File: src/rtl/vga_pkg.sv
// Shared types and timing presets for the VGA pipeline.
// Holds the runtime timing record, the 1024x768 and 640x480 presets, and the
// legality check used when VGA_TIMING_CFG_CHECK_EN is defined.
package vga_pkg;

    localparam int VGA_CNT_W = 11;

    typedef logic [VGA_CNT_W-1:0] vga_cnt_t;

    typedef struct packed {
        vga_cnt_t h_total;
        vga_cnt_t h_blank_start;
        vga_cnt_t h_sync_start;
        vga_cnt_t h_sync_stop;
        vga_cnt_t v_total;
        vga_cnt_t v_blank_start;
        vga_cnt_t v_sync_start;
        vga_cnt_t v_sync_stop;
    } vga_cfg_t;

    localparam vga_cfg_t VGA_CFG_1024X768 = '{
        h_total: vga_cnt_t'(1344), h_blank_start: vga_cnt_t'(1024),
        h_sync_start: vga_cnt_t'(1048), h_sync_stop: vga_cnt_t'(1184),
        v_total: vga_cnt_t'(806), v_blank_start: vga_cnt_t'(768),
        v_sync_start: vga_cnt_t'(771), v_sync_stop: vga_cnt_t'(777)};

    localparam vga_cfg_t VGA_CFG_640X480 = '{
        h_total: vga_cnt_t'(800), h_blank_start: vga_cnt_t'(640),
        h_sync_start: vga_cnt_t'(656), h_sync_stop: vga_cnt_t'(752),
        v_total: vga_cnt_t'(525), v_blank_start: vga_cnt_t'(480),
        v_sync_start: vga_cnt_t'(490), v_sync_stop: vga_cnt_t'(492)};

    // A timing set is usable when each axis has at least two positions, every
    // edge lies within the axis, and the sync pulse is at least one unit wide.
    function automatic logic vga_cfg_legal(input vga_cfg_t c);
        return (c.h_total >= vga_cnt_t'(2)) && (c.v_total >= vga_cnt_t'(2)) &&
               (c.h_blank_start <= c.h_total) && (c.h_sync_start <= c.h_total) &&
               (c.h_sync_stop <= c.h_total) && (c.v_blank_start <= c.v_total) &&
               (c.v_sync_start <= c.v_total) && (c.v_sync_stop <= c.v_total) &&
               (c.h_sync_stop > c.h_sync_start) && (c.v_sync_stop > c.v_sync_start);
    endfunction

endpackage

File: src/rtl/vga_tim_axis.sv
// One timing axis (horizontal or vertical): next count, wrap, and the
// blank/sync levels decoded from the next count. Sync is active-high here;
// polarity is applied by the caller.
module vga_tim_axis #(
    parameter int CNT_W = 11
) (
    input  logic [CNT_W-1:0] count,
    input  logic [CNT_W-1:0] total,
    input  logic [CNT_W-1:0] blank_start,
    input  logic [CNT_W-1:0] sync_start,
    input  logic [CNT_W-1:0] sync_stop,
    input  logic             inc,
    output logic [CNT_W-1:0] count_nxt,
    output logic             wrap,
    output logic             blnk_nxt,
    output logic             sync_nxt
);

    // Wrap is judged against the config that produced the current count.
    assign wrap = inc && (count == total - CNT_W'(1));

    // Step the counter, returning to zero at the last position.
    always_comb begin
        count_nxt = count;
        if (inc) count_nxt = wrap ? '0 : count + CNT_W'(1);
    end

    // Counts never pass total-1, so the blank interval only needs its lower edge.
    assign blnk_nxt = (count_nxt >= blank_start);
    assign sync_nxt = (count_nxt >= sync_start) && (count_nxt < sync_stop);

endmodule

File: src/rtl/vga_timing_prog.sv
// Runtime-programmable VGA timing generator.
// Timing is loaded into a one-deep shadow over a valid/ready port and becomes
// active on the advance that lands on (0,0). Define VGA_TIMING_CFG_CHECK_EN to
// reject illegal timing sets at transfer time (cfg_err pulses instead).
module vga_timing_prog
    import vga_pkg::*;
#(
    parameter int       CNT_W     = VGA_CNT_W,
    parameter bit       HSYNC_POL = 1'b1,
    parameter bit       VSYNC_POL = 1'b1,
    parameter vga_cfg_t RST_CFG   = VGA_CFG_1024X768
) (
    input  logic             clk,
    input  logic             rst_n,
    input  logic             en,
    input  vga_cfg_t         cfg_in,
    input  logic             cfg_valid,
    output logic             cfg_ready,
    output logic [CNT_W-1:0] hcount,
    output logic [CNT_W-1:0] vcount,
    output logic             hblnk,
    output logic             vblnk,
    output logic             hsync,
    output logic             vsync,
    output logic             de,
    output logic             frame_start,
    output logic             line_start,
    output logic             cfg_err
);

    vga_cfg_t         act_cfg;
    vga_cfg_t         shd_cfg;
    logic             shd_full;
    logic             cfg_ok;
    logic             accept;
    logic             reject;
    logic             apply;
    logic [CNT_W-1:0] h_nxt, v_nxt;
    logic             h_wrap, v_wrap;
    logic             hb_nxt, vb_nxt, hs_nxt, vs_nxt;
    logic [CNT_W-1:0] dec_hbs, dec_hss, dec_hse, dec_vbs, dec_vss, dec_vse;

`ifdef VGA_TIMING_CFG_CHECK_EN
    assign cfg_ok = vga_cfg_legal(cfg_in);
`else
    assign cfg_ok = 1'b1;
`endif

    // The shadow is occupied exactly when the port is not ready.
    assign shd_full = ~cfg_ready;
    assign accept   = cfg_valid & cfg_ready & cfg_ok;
    assign reject   = cfg_valid & cfg_ready & ~cfg_ok;

    // Frame wrap with a pending shadow: the (0,0) flags must already use it.
    assign apply   = h_wrap & v_wrap & shd_full;
    assign dec_hbs = CNT_W'(apply ? shd_cfg.h_blank_start : act_cfg.h_blank_start);
    assign dec_hss = CNT_W'(apply ? shd_cfg.h_sync_start  : act_cfg.h_sync_start);
    assign dec_hse = CNT_W'(apply ? shd_cfg.h_sync_stop   : act_cfg.h_sync_stop);
    assign dec_vbs = CNT_W'(apply ? shd_cfg.v_blank_start : act_cfg.v_blank_start);
    assign dec_vss = CNT_W'(apply ? shd_cfg.v_sync_start  : act_cfg.v_sync_start);
    assign dec_vse = CNT_W'(apply ? shd_cfg.v_sync_stop   : act_cfg.v_sync_stop);

    vga_tim_axis #(.CNT_W(CNT_W)) u_h (
        .count       (hcount),
        .total       (CNT_W'(act_cfg.h_total)),
        .blank_start (dec_hbs),
        .sync_start  (dec_hss),
        .sync_stop   (dec_hse),
        .inc         (en),
        .count_nxt   (h_nxt),
        .wrap        (h_wrap),
        .blnk_nxt    (hb_nxt),
        .sync_nxt    (hs_nxt)
    );

    vga_tim_axis #(.CNT_W(CNT_W)) u_v (
        .count       (vcount),
        .total       (CNT_W'(act_cfg.v_total)),
        .blank_start (dec_vbs),
        .sync_start  (dec_vss),
        .sync_stop   (dec_vse),
        .inc         (h_wrap),
        .count_nxt   (v_nxt),
        .wrap        (v_wrap),
        .blnk_nxt    (vb_nxt),
        .sync_nxt    (vs_nxt)
    );

    // Position and video flags: advance on en, otherwise hold with strobes low.
    always_ff @(posedge clk or negedge rst_n) begin
        if (!rst_n) begin
            hcount      <= '0;
            vcount      <= '0;
            hblnk       <= 1'b0;
            vblnk       <= 1'b0;
            hsync       <= ~HSYNC_POL;
            vsync       <= ~VSYNC_POL;
            de          <= 1'b0;
            frame_start <= 1'b0;
            line_start  <= 1'b0;
        end else if (en) begin
            hcount      <= h_nxt;
            vcount      <= v_nxt;
            hblnk       <= hb_nxt;
            vblnk       <= vb_nxt;
            hsync       <= hs_nxt ^ ~HSYNC_POL;
            vsync       <= vs_nxt ^ ~VSYNC_POL;
            de          <= ~hb_nxt & ~vb_nxt;
            frame_start <= h_wrap & v_wrap;
            line_start  <= h_wrap;
        end else begin
            frame_start <= 1'b0;
            line_start  <= 1'b0;
        end
    end

    // Config path: accept into the shadow when free, promote it at frame wrap.
    // Accept and apply are exclusive since one needs the shadow empty, the
    // other full; a transfer landing on a wrap therefore waits a whole frame.
    always_ff @(posedge clk or negedge rst_n) begin
        if (!rst_n) begin
            act_cfg   <= RST_CFG;
            shd_cfg   <= '0;
            cfg_ready <= 1'b1;
            cfg_err   <= 1'b0;
        end else begin
            cfg_err <= reject;
            if (accept) begin
                shd_cfg   <= cfg_in;
                cfg_ready <= 1'b0;
            end else if (apply) begin
                act_cfg   <= shd_cfg;
                cfg_ready <= 1'b1;
            end
        end
    end

endmodule

File: config.mk
export PLATFORM = asap7
export DESIGN_NAME = vga_timing_prog
export DESIGN_NICKNAME = d
export VERILOG_FILES = /design/src/rtl/vga_pkg.sv /design/src/rtl/vga_tim_axis.sv /design/src/rtl/vga_timing_prog.sv
export SDC_FILE = /design/constraint.sdc
export NUM_CORES = 1
export LEC_CHECK = 0
export BUFFER_PORTS_ARGS = -buffer_cell BUFx2_ASAP7_75t_R
export CORE_ASPECT_RATIO = 0.75
export CORE_UTILIZATION = 30
export CORNER = WC
export CTS_CLUSTER_DIAMETER = 40
export DETAILED_ROUTE_END_ITERATION = 6
export HOLD_SLACK_MARGIN = 6.0
export PLACE_DENSITY_LB_ADDON = 0.2
export SYNTH_ARGS = -nofsm -noshare
export SYNTH_HDL_FRONTEND = slang
export SYNTH_SLANG_ARGS = --single-unit
File: constraint.sdc
# times in ps, capacitances in fF
create_clock -name clk -period 890 [get_ports clk]
set_clock_uncertainty 10 [all_clocks]
set_input_delay 133.5 -clock clk [delete_from_list [all_inputs] [get_ports clk]]
set_output_delay 133.5 -clock clk [all_outputs]
set_load 10 [all_outputs]
==> results of run 1 <==
[where the power goes]
group | switching [mW] | internal, mW | total, mW
registers | 0.0215 | 0.208 | 0.230
logic | 0.103 | 0.0790 | 0.184
clock network | 0.0789 | 0.0963 | 0.175
total | 0.204 | 0.384 | 0.589
[what timing repair did]
| item | 4_1_cts | 5_1_grt |
|---|---|---|
| setup buffers | 0 | 0 |
| endpoints found under the setup margin | 0 | 3 |
| hold endpoints to repair | 0 | 0 |
| gates resized for setup | 0 | 1 |
[registers in the layout, indices dropped and copies added, names as in the netlist, 11 cells and up]
name,count
act_cfg,88
hcount,11
shd_cfg,88
vcount,11
[routing by layer]
metal,track usage,vias to the layer above
M1,-,4130
M2,0.193,6562
M3,0.138,587
M4,0.0178,108
M5,0.0177,0
M6,0,0
M7,0,-
[cell families (layout without fill, tap and decap cells)]
logic type | count (synthesis) | in the layout | synth area share
and+or+nand+nor | 342 | 342 | 0.191
AOI/OAI and AO/OA | 308 | 308 | 0.210
DFF | 206 | 206 | 0.475
buffers and inverters | 151 | 299 | 0.0587
xor gates and xnor gates | 52 | 52 | 0.0509
adders and majority gates | 17 | 17 | 0.0136
other | 2 | 207 | 0.000533
[worst register-to-register path: stages (launching register included)]
cell and delay, ps:
DFFASRHQNx1 86, BUFx2 42, XNOR2x2 74, AO31x2 39
OR4x1 58, OR4x1 62, OR5x1 76, BUFx6f 47
BUFx3 53, AND2x2 39, AO21x1 36, AO22x1 48
AND4x1 31, OA211x2 47, OR3x1 56, OAI22x1 28
[layout by cell type (no fill, tap or decap), drive strengths merged, types with 2 or more instances in the layout]
| cell type | synthesis | final |
|---|---|---|
| OR3 | 23 | 23 |
| XOR2 | 12 | 12 |
| OA21 | 28 | 28 |
| DFFASRHQN | 206 | 206 |
| AO32 | 10 | 10 |
| TIEHI | 1 | 206 |
| AND3 | 18 | 18 |
| NAND3 | 5 | 5 |
| AO21 | 131 | 131 |
| OA31 | 3 | 3 |
| NAND2 | 47 | 47 |
| OAI21 | 12 | 12 |
| BUF | 62 | 207 |
| AO22 | 3 | 3 |
| AO211 | 6 | 6 |
| OR4 | 9 | 9 |
| AOI22 | 9 | 9 |
| OR5 | 2 | 2 |
| AND4 | 15 | 15 |
| XNOR2 | 40 | 40 |
| AO31 | 3 | 3 |
| OAI22 | 4 | 4 |
| AND2 | 95 | 95 |
| OA211 | 17 | 17 |
| AOI211 | 5 | 5 |
| AOI21 | 60 | 60 |
| INV | 89 | 92 |
| NOR3 | 3 | 3 |
| MAJ | 17 | 17 |
| AOI221 | 2 | 2 |
| OA22 | 9 | 9 |
| AND5 | 12 | 12 |
| NOR2 | 98 | 98 |
| AO221 | 4 | 4 |
| OR2 | 15 | 15 |
[path summary, 6_finish.rpt]
path	start	endpoint	slack [ps]	cells past startpoint
setup / recovery	act_cfg[80]	de	23	15
hold / removal	rst_n	shd_cfg[6]	20	1
setup reg to reg	act_cfg[80]	de	23	15
hold reg to reg	shd_cfg[83]	act_cfg[83]	71	1
max in group asynchronous	rst_n	act_cfg[59]	587	2
min in group clk	cfg_in[70]	shd_cfg[70]	34	2
[per-stage QoR]
stage                     hold slack [ps]  cell area [um^2]  power [mW]  std cells
after floorplan                      68.0               173       0.376       1283
after global placement               72.0               187       0.419       1593
after detailed placement             72.3               187       0.419       1593
after CTS                            24.9               193       0.595       1617
after global routing                 20.0               193       0.610       1617
final                                20.0               193       0.589       1617
[cell type report]
| type | count | area (um^2) | area share |
|---|---|---|---|
| clock buffer | 21 | 5.21 | 0.0270 |
| clock inverter | 3 | 0.321 | 0.00166 |
| inverter | 89 | 4.10 | 0.0212 |
| multi-input combinational | 719 | 76.4 | 0.396 |
| sequential | 206 | 78.1 | 0.405 |
| tap | 186 | 5.42 | 0.0281 |
| tie | 207 | 9.05 | 0.0469 |
| timing repair buffer | 186 | 14.3 | 0.0742 |
[synthesized netlist by cell type, drive strengths merged, types with 5 or more instances]
| cell | number | area, um^2 |
|---|---|---|
| DFFASRHQN | 206 | 78.1 |
| AO21 | 131 | 11.5 |
| NOR2 | 98 | 8.57 |
| AND2 | 95 | 8.31 |
| INV | 89 | 4.10 |
| BUF | 62 | 5.54 |
| AOI21 | 60 | 7.00 |
| NAND2 | 47 | 4.23 |
| XNOR2 | 40 | 6.43 |
| OA21 | 28 | 2.86 |
| OR3 | 23 | 2.01 |
| AND3 | 18 | 1.57 |
| MAJ | 17 | 2.23 |
| OA211 | 17 | 1.98 |
| AND4 | 15 | 1.57 |
| OR2 | 15 | 1.31 |
| AND5 | 12 | 1.40 |
| OAI21 | 12 | 1.40 |
| XOR2 | 12 | 1.92 |
| AO32 | 10 | 1.17 |
| AOI22 | 9 | 1.31 |
| OA22 | 9 | 1.31 |
| OR4 | 9 | 0.919 |
| AO211 | 6 | 1.40 |
| AOI211 | 5 | 0.875 |
| NAND3 | 5 | 0.802 |
==> impl_table.tex, run 1 <==
\begin{tabular}{lr}
\hline
Metric & Value \\
\hline
\multicolumn{2}{l}{\textbf{Placement}} \\
Worst slack at placement & 20.2 ps \\
Post-DP HPWL & $\sim$3 mm \\
Port-buffer cells & 121 \\
GPL Wtd Cong & 0.588 \\
\multicolumn{2}{l}{\textbf{Hold path}} \\
Class of the tightest hold or removal check & in -> async \\
\multicolumn{2}{l}{\textbf{Critical path}} \\
Sort of element at the end of the critical path & flip-flop \\
Cell family with the largest share of critical-path delay & simple AND/OR/NAND/NOR gates \\
Cell type of the slowest stage on the worst timing path & DFFASRHQNx1 \\
Most used cell, CP & OR4x1 \\
Critical path data required time & 961 ps \\
Chain of cells forming the critical path & BUFx2, XNOR2x2, AO31x2, OR4x1, OR4x1, OR5x1, BUFx6f, BUFx3, AND2x2, AO21x1, AO22x1, AND4x1, OA211x2, OR3x1, OAI22x1 \\
Slowest stage delay, CP & 86 ps \\
Signal arrival time at the worst endpoint & 938 ps \\
Critical Path Start Type & flip-flop \\
CP bufs+invs & 3 \\
Critical path type & reg -> reg \\
Largest fanout of any net on the critical path & 16 \\
\multicolumn{2}{l}{\textbf{Job}} \\
Max-cap check violation count & 0 \\
\multicolumn{2}{l}{\textbf{Global route}} \\
Via count of the first global-routing pass & 10300 \\
First-pass GRT wire length & 6.06 mm \\
Maximum number of pins on one net before global-route repair & 66 \\
Combined global-route utilization of all metal layers & 0.0744 \\
GRT overflow & 0 \\
\multicolumn{2}{l}{\textbf{Logic synthesis}} \\
Sequential cell area fraction in the yosys report & 0.475 \\
Fraction of synthesis flops using an asynchronous set or reset pin & 1.00 \\
Post-synth top flop & DFFASRHQNx1 \\
Post-synthesis area per instance & $\sim$0.15 um\^{}2 \\
Synth Instances & 1078 \\
Number of register bits inferred by synthesis & approximately 210 \\
Cell area after synthesis & 164 um\^{}2 \\
Warnings from Yosys & 1 \\
Distinct cell type count of the synthesized netlist & 48 \\
\multicolumn{2}{l}{\textbf{Detailed routing}} \\
M4 wire length & 319 um \\
Total routed wirelength & 4.03 mm \\
Top layer used by detailed routing & M5 \\
M2 Wirelength & 1.74 mm \\
Detailed router's first-iteration violation count & 263 \\
Detailed-route vias per instance & 7.04 \\
Post-route DRC violation count & 0 \\
M3 Routed Length & 1.82 mm \\
DR vias & roughly 11000 \\
First-pass iteration count of the detailed router & 4 \\
Average routed wire per standard cell & $\sim$2.5 um \\
Count of nets left with antenna violations after detail routing & 0 \\
\multicolumn{2}{l}{\textbf{Floorplanning}} \\
Effective utilization at floorplan & 0.305 \\
Width of the die & 29.0 um \\
Standard cell core area & about 540 um\^{}2 \\
Total number of placement rows & 74 \\
\# IOs & 123 \\
Area enclosed by the die boundary & 646 um\^{}2 \\
Die height & between 20 and 25 um \\
\multicolumn{2}{l}{\textbf{STA}} \\
Highest attainable clock frequency & $\sim$1.2 GHz \\
Slew HR & 0.374 \\
Final worst path period need & 867 ps \\
Worst setup slack after layout & approximately 23 ps \\
Worst-margin pin slew & 200 ps \\
Fin. max-slew vios & 0 \\
Setup repair after global routing missed its margin & false \\
Share of the cycle needed by the critical path after routing & 0.974 \\
Accumulated negative setup slack & 0 ps \\
Setup violations, final & 0 \\
Final-report hold violation count & 0 \\
\multicolumn{2}{l}{\textbf{Final layout}} \\
Antenna diode count & 0 \\
Final standard cell utilization of the core & 0.358 \\
Filler Cell Count & 2642 \\
Share of cells above drive strength 1 & 0.330 \\
Post-layout nets & 1515 \\
Area delta synth->final & 17.5\% \\
\multicolumn{2}{l}{\textbf{Power}} \\
IR Drop Worst-Case VDD & 1.72 mV \\
Power Density & 3050 nW/um\^{}2 \\
Pleak & 2090 nW \\
\multicolumn{2}{l}{\textbf{Clock network}} \\
Bufs on Longest Clock Path & 3 \\
Count of hold-fix buffers inserted at cts & 0 \\
Clock tree from TritonCTS & built \\
TritonCTS Buffers & 14 \\
Skew-Pair Late Insertion Delay & 119 ps \\
CTS root buffer & BUFx8 \\
Clock-pin slew on the worst setup and hold paths & 22 ps \\
Number of sinks driven by the clock tree & 206 \\
Deepest level of the CTS H-tree & 1 \\
\multicolumn{2}{l}{\textbf{Run status}} \\
Result of the run & complete, no violations \\
\hline
\end{tabular}
(Power assumes the default switching activity.)
==> run 2, diff against run 1 <==
==> constraint.sdc (replaced) <==
# times in ps, capacitances in fF
create_clock -name clk -period 840 [get_ports clk]
set_clock_uncertainty 10 [all_clocks]
set_input_delay 126 -clock clk [delete_from_list [all_inputs] [get_ports clk]]
set_output_delay 126 -clock clk [all_outputs]
set_load 10 [all_outputs]
==> run 2 against run 1 <==
Net effect: the run now ends with setup timing unresolved; total power up 6.7%; sequential cell count unchanged; final area rose by 1.9%; critical path depth down 1; combinational power rose by 8%; routed wire length is 0.47% lower; register-to-register slack worse by 29 ps; clock power rose by 7%; worst hold slack better by 4.8 ps; first-iteration DRC count grew 9.9%.
==> impl_table.tex, run 2 (synthesis gave the netlist of run 1 again) <==
\begin{tabular}{lr}
\hline
Metric & Value \\
\hline
\multicolumn{2}{l}{\textbf{Global route}} \\
Maximum number of pins on one net before global-route repair & 71 (+7.6\%) \\
First-pass GRT wire length & 6.04 mm (-0.43\%) \\
Combined global-route utilization of all metal layers & 0.0739 (-0.000486) \\
GRT overflow & 0 (unchanged) \\
Via count of the first global-routing pass & 10300 (-0.49\%) \\
\multicolumn{2}{l}{\textbf{STA}} \\
Hold slack & 24.8 ps (+4.77 ps) \\
Setup violations, final & 3 (+3) \\
Worst setup slack after layout & -5.58 ps (-28.6 ps) \\
Highest attainable clock frequency & 1.18 GHz (+2.5\%) \\
Setup repair after global routing missed its margin & true \\
Fin. max-slew vios & 0 (unchanged) \\
Slew HR & 0.181 (-0.193) \\
Final worst path period need & 846 ps (-21.4 ps) \\
Worst-margin pin slew & 262 ps (+61.9 ps) \\
Accumulated negative setup slack & -11.3 ps (-11.3 ps) \\
Share of the cycle needed by the critical path after routing & 1.01 (+0.0325) \\
Final-report hold violation count & 0 (unchanged) \\
\multicolumn{2}{l}{\textbf{Detailed routing}} \\
Detailed router's first-iteration violation count & 289 (+9.9\%) \\
Average routed wire per standard cell & 2.42 um (-2.8\%) \\
Count of nets left with antenna violations after detail routing & 0 (unchanged) \\
M4 wire length & 312 um (-2.2\%) \\
Detailed-route vias per instance & 6.89 (-2.2\%) \\
M2 Wirelength & 1.76 mm (+1.3\%) \\
Total routed wirelength & 4.01 mm (-0.47\%) \\
Top layer used by detailed routing & M5 \\
DR vias & 11400 (+0.13\%) \\
First-pass iteration count of the detailed router & 4 (unchanged) \\
M3 Routed Length & 1.81 mm (-1.0\%) \\
Post-route DRC violation count & 0 (unchanged) \\
\multicolumn{2}{l}{\textbf{Placement}} \\
Port-buffer cells & 121 (unchanged) \\
Post-DP HPWL & 3.10 mm (+0.25\%) \\
Worst slack at placement & -21.5 ps (-41.6 ps) \\
GPL Wtd Cong & 0.580 (-1.5\%) \\
\multicolumn{2}{l}{\textbf{Clock network}} \\
CTS root buffer & BUFx8 \\
Number of sinks driven by the clock tree & 206 (unchanged) \\
Clock-pin slew on the worst setup and hold paths & 25 ps (+3 ps) \\
Deepest level of the CTS H-tree & 1 (unchanged) \\
Clock tree from TritonCTS & built \\
Skew-Pair Late Insertion Delay & 120 ps (+2 ps) \\
TritonCTS Buffers & 14 (unchanged) \\
Bufs on Longest Clock Path & 3 (unchanged) \\
\multicolumn{2}{l}{\textbf{Power}} \\
Pleak & 2190 nW (+4.6\%) \\
Total design power & 629 uW (+6.7\%) \\
IR Drop Worst-Case VDD & 2.03 mV (+18\%) \\
Power Density & 3200 nW/um\^{}2 (+4.7\%) \\
\multicolumn{2}{l}{\textbf{Floorplanning}} \\
Width of the die & 29.0 um (unchanged) \\
Total number of placement rows & 74 (unchanged) \\
Die height & 22.3 um (unchanged) \\
Standard cell core area & 538 um\^{}2 (unchanged) \\
\# IOs & 123 (unchanged) \\
Area enclosed by the die boundary & 646 um\^{}2 (unchanged) \\
Effective utilization at floorplan & 0.305 (unchanged) \\
\multicolumn{2}{l}{\textbf{Critical path}} \\
Largest fanout of any net on the critical path & 13 (-3) \\
Critical Path Start Type & flip-flop \\
Signal arrival time at the worst endpoint & 917 ps (-21 ps) \\
Critical path type & reg -> reg \\
Sort of element at the end of the critical path & flip-flop \\
Critical path data required time & 911 ps (-50 ps) \\
\multicolumn{2}{l}{\textbf{Final layout}} \\
Area delta synth->final & 19.7\% \\
Post-layout nets & 1553 (+2.5\%) \\
Antenna diode count & 0 (unchanged) \\
Registers with the highest flip-flop counts & act\_cfg (88), shd\_cfg (88) \\
Share of cells above drive strength 1 & 0.350 (+0.0201) \\
Commonest non-fill, non-tap cells in the layout & DFFASRHQNx1 (206), TIEHIx1 (206), BUFx2 (202) \\
Final standard cell utilization of the core & 0.365 (+0.00680) \\
\multicolumn{2}{l}{\textbf{Hold path}} \\
Class of the tightest hold or removal check & in -> reg \\
\multicolumn{2}{l}{\textbf{Job}} \\
Max-cap check violation count & 0 (unchanged) \\
\multicolumn{2}{l}{\textbf{Run status}} \\
Failing checks & setup timing \\
Result of the run & finished, violations left \\
\hline
\end{tabular}
-- run 2: cell types whose count changed in the layout (fill, tap and decap cells not counted), sizes merged --
| cell | change |
|---|---|
| BUF | +38 |
-- run 2: worst paths after layout --
path | startpoint | endpoint | slack [ps] | cells past startpoint
worst max-delay path | act_cfg[80] | de | -6 | 14
worst min-delay path | cfg_in[27] | shd_cfg[27] | 25 | 2
worst max register to register | act_cfg[80] | de | -6 | 14
worst min register to register | shd_cfg[43] | act_cfg[43] | 71 | 1
max in group asynchronous | rst_n | act_cfg[58] | 561 | 3
min in group asynchronous | rst_n | shd_cfg[9] | 28 | 2
-- run 2: layout make-up --
| class | count | area (um^2) |
|---|---|---|
| Inverter | 89 | 4.11 |
| Clock buffer | 21 | 5.35 |
| Fill cell | 2636 | 342 |
| Tie cell | 207 | 9.05 |
| Tap cell | 186 | 5.42 |
| Multi-Input combinational cell | 719 | 76.8 |
| Sequential cell | 206 | 78.1 |
| Timing Repair Buffer | 224 | 17.5 |
| Clock inverter | 3 | 0.233 |
-- run 2: routing by layer --
layer,up-vias,track usage
M6,0,0
M4,107,0.0178
M1,4205,-
M7,-,0
M2,6497,0.196
M5,0,0.0158
M3,593,0.135
-- run 2: power by group --
group | leakage [nW] | switching, mW | internal, mW | total (mW)
combinational | 1510 | 0.110 | 0.0861 | 0.198
sequential | 561 | 0.0224 | 0.221 | 0.244
clock | 117 | 0.0829 | 0.104 | 0.187
-- run 2: stage by stage --
| stage | instances | instance area (um^2) |
|---|---|---|
| global placement | 1624 | 190 |
| finish | 1655 | 197 |
| floorplan | 1283 | 173 |
| CTS | 1649 | 196 |
| global route | 1655 | 197 |
| detailed placement | 1624 | 190 |
-- run 2: critical path, cell delays in order (launching register included) --
cell         delay, ps
DFFASRHQNx1         89
BUFx3               39
XNOR2x2             69
AO31x2              36
OR4x1               61
OR4x1               65
OR5x1               72
BUFx6f              44
BUFx6f              39
AND2x2              32
AO21x1              46
OA211x2             59
OA211x2             59
OR3x1               55
OAI22x1             27
-- run 2: what timing repair did --
item	in CTS	in global routing
endpoints found under the hold margin	2	0
setup buffers	0	6
hold buffers	1	0
pin swaps	3	3
endpoints found under the setup margin	5	5
resized for setup	6	1
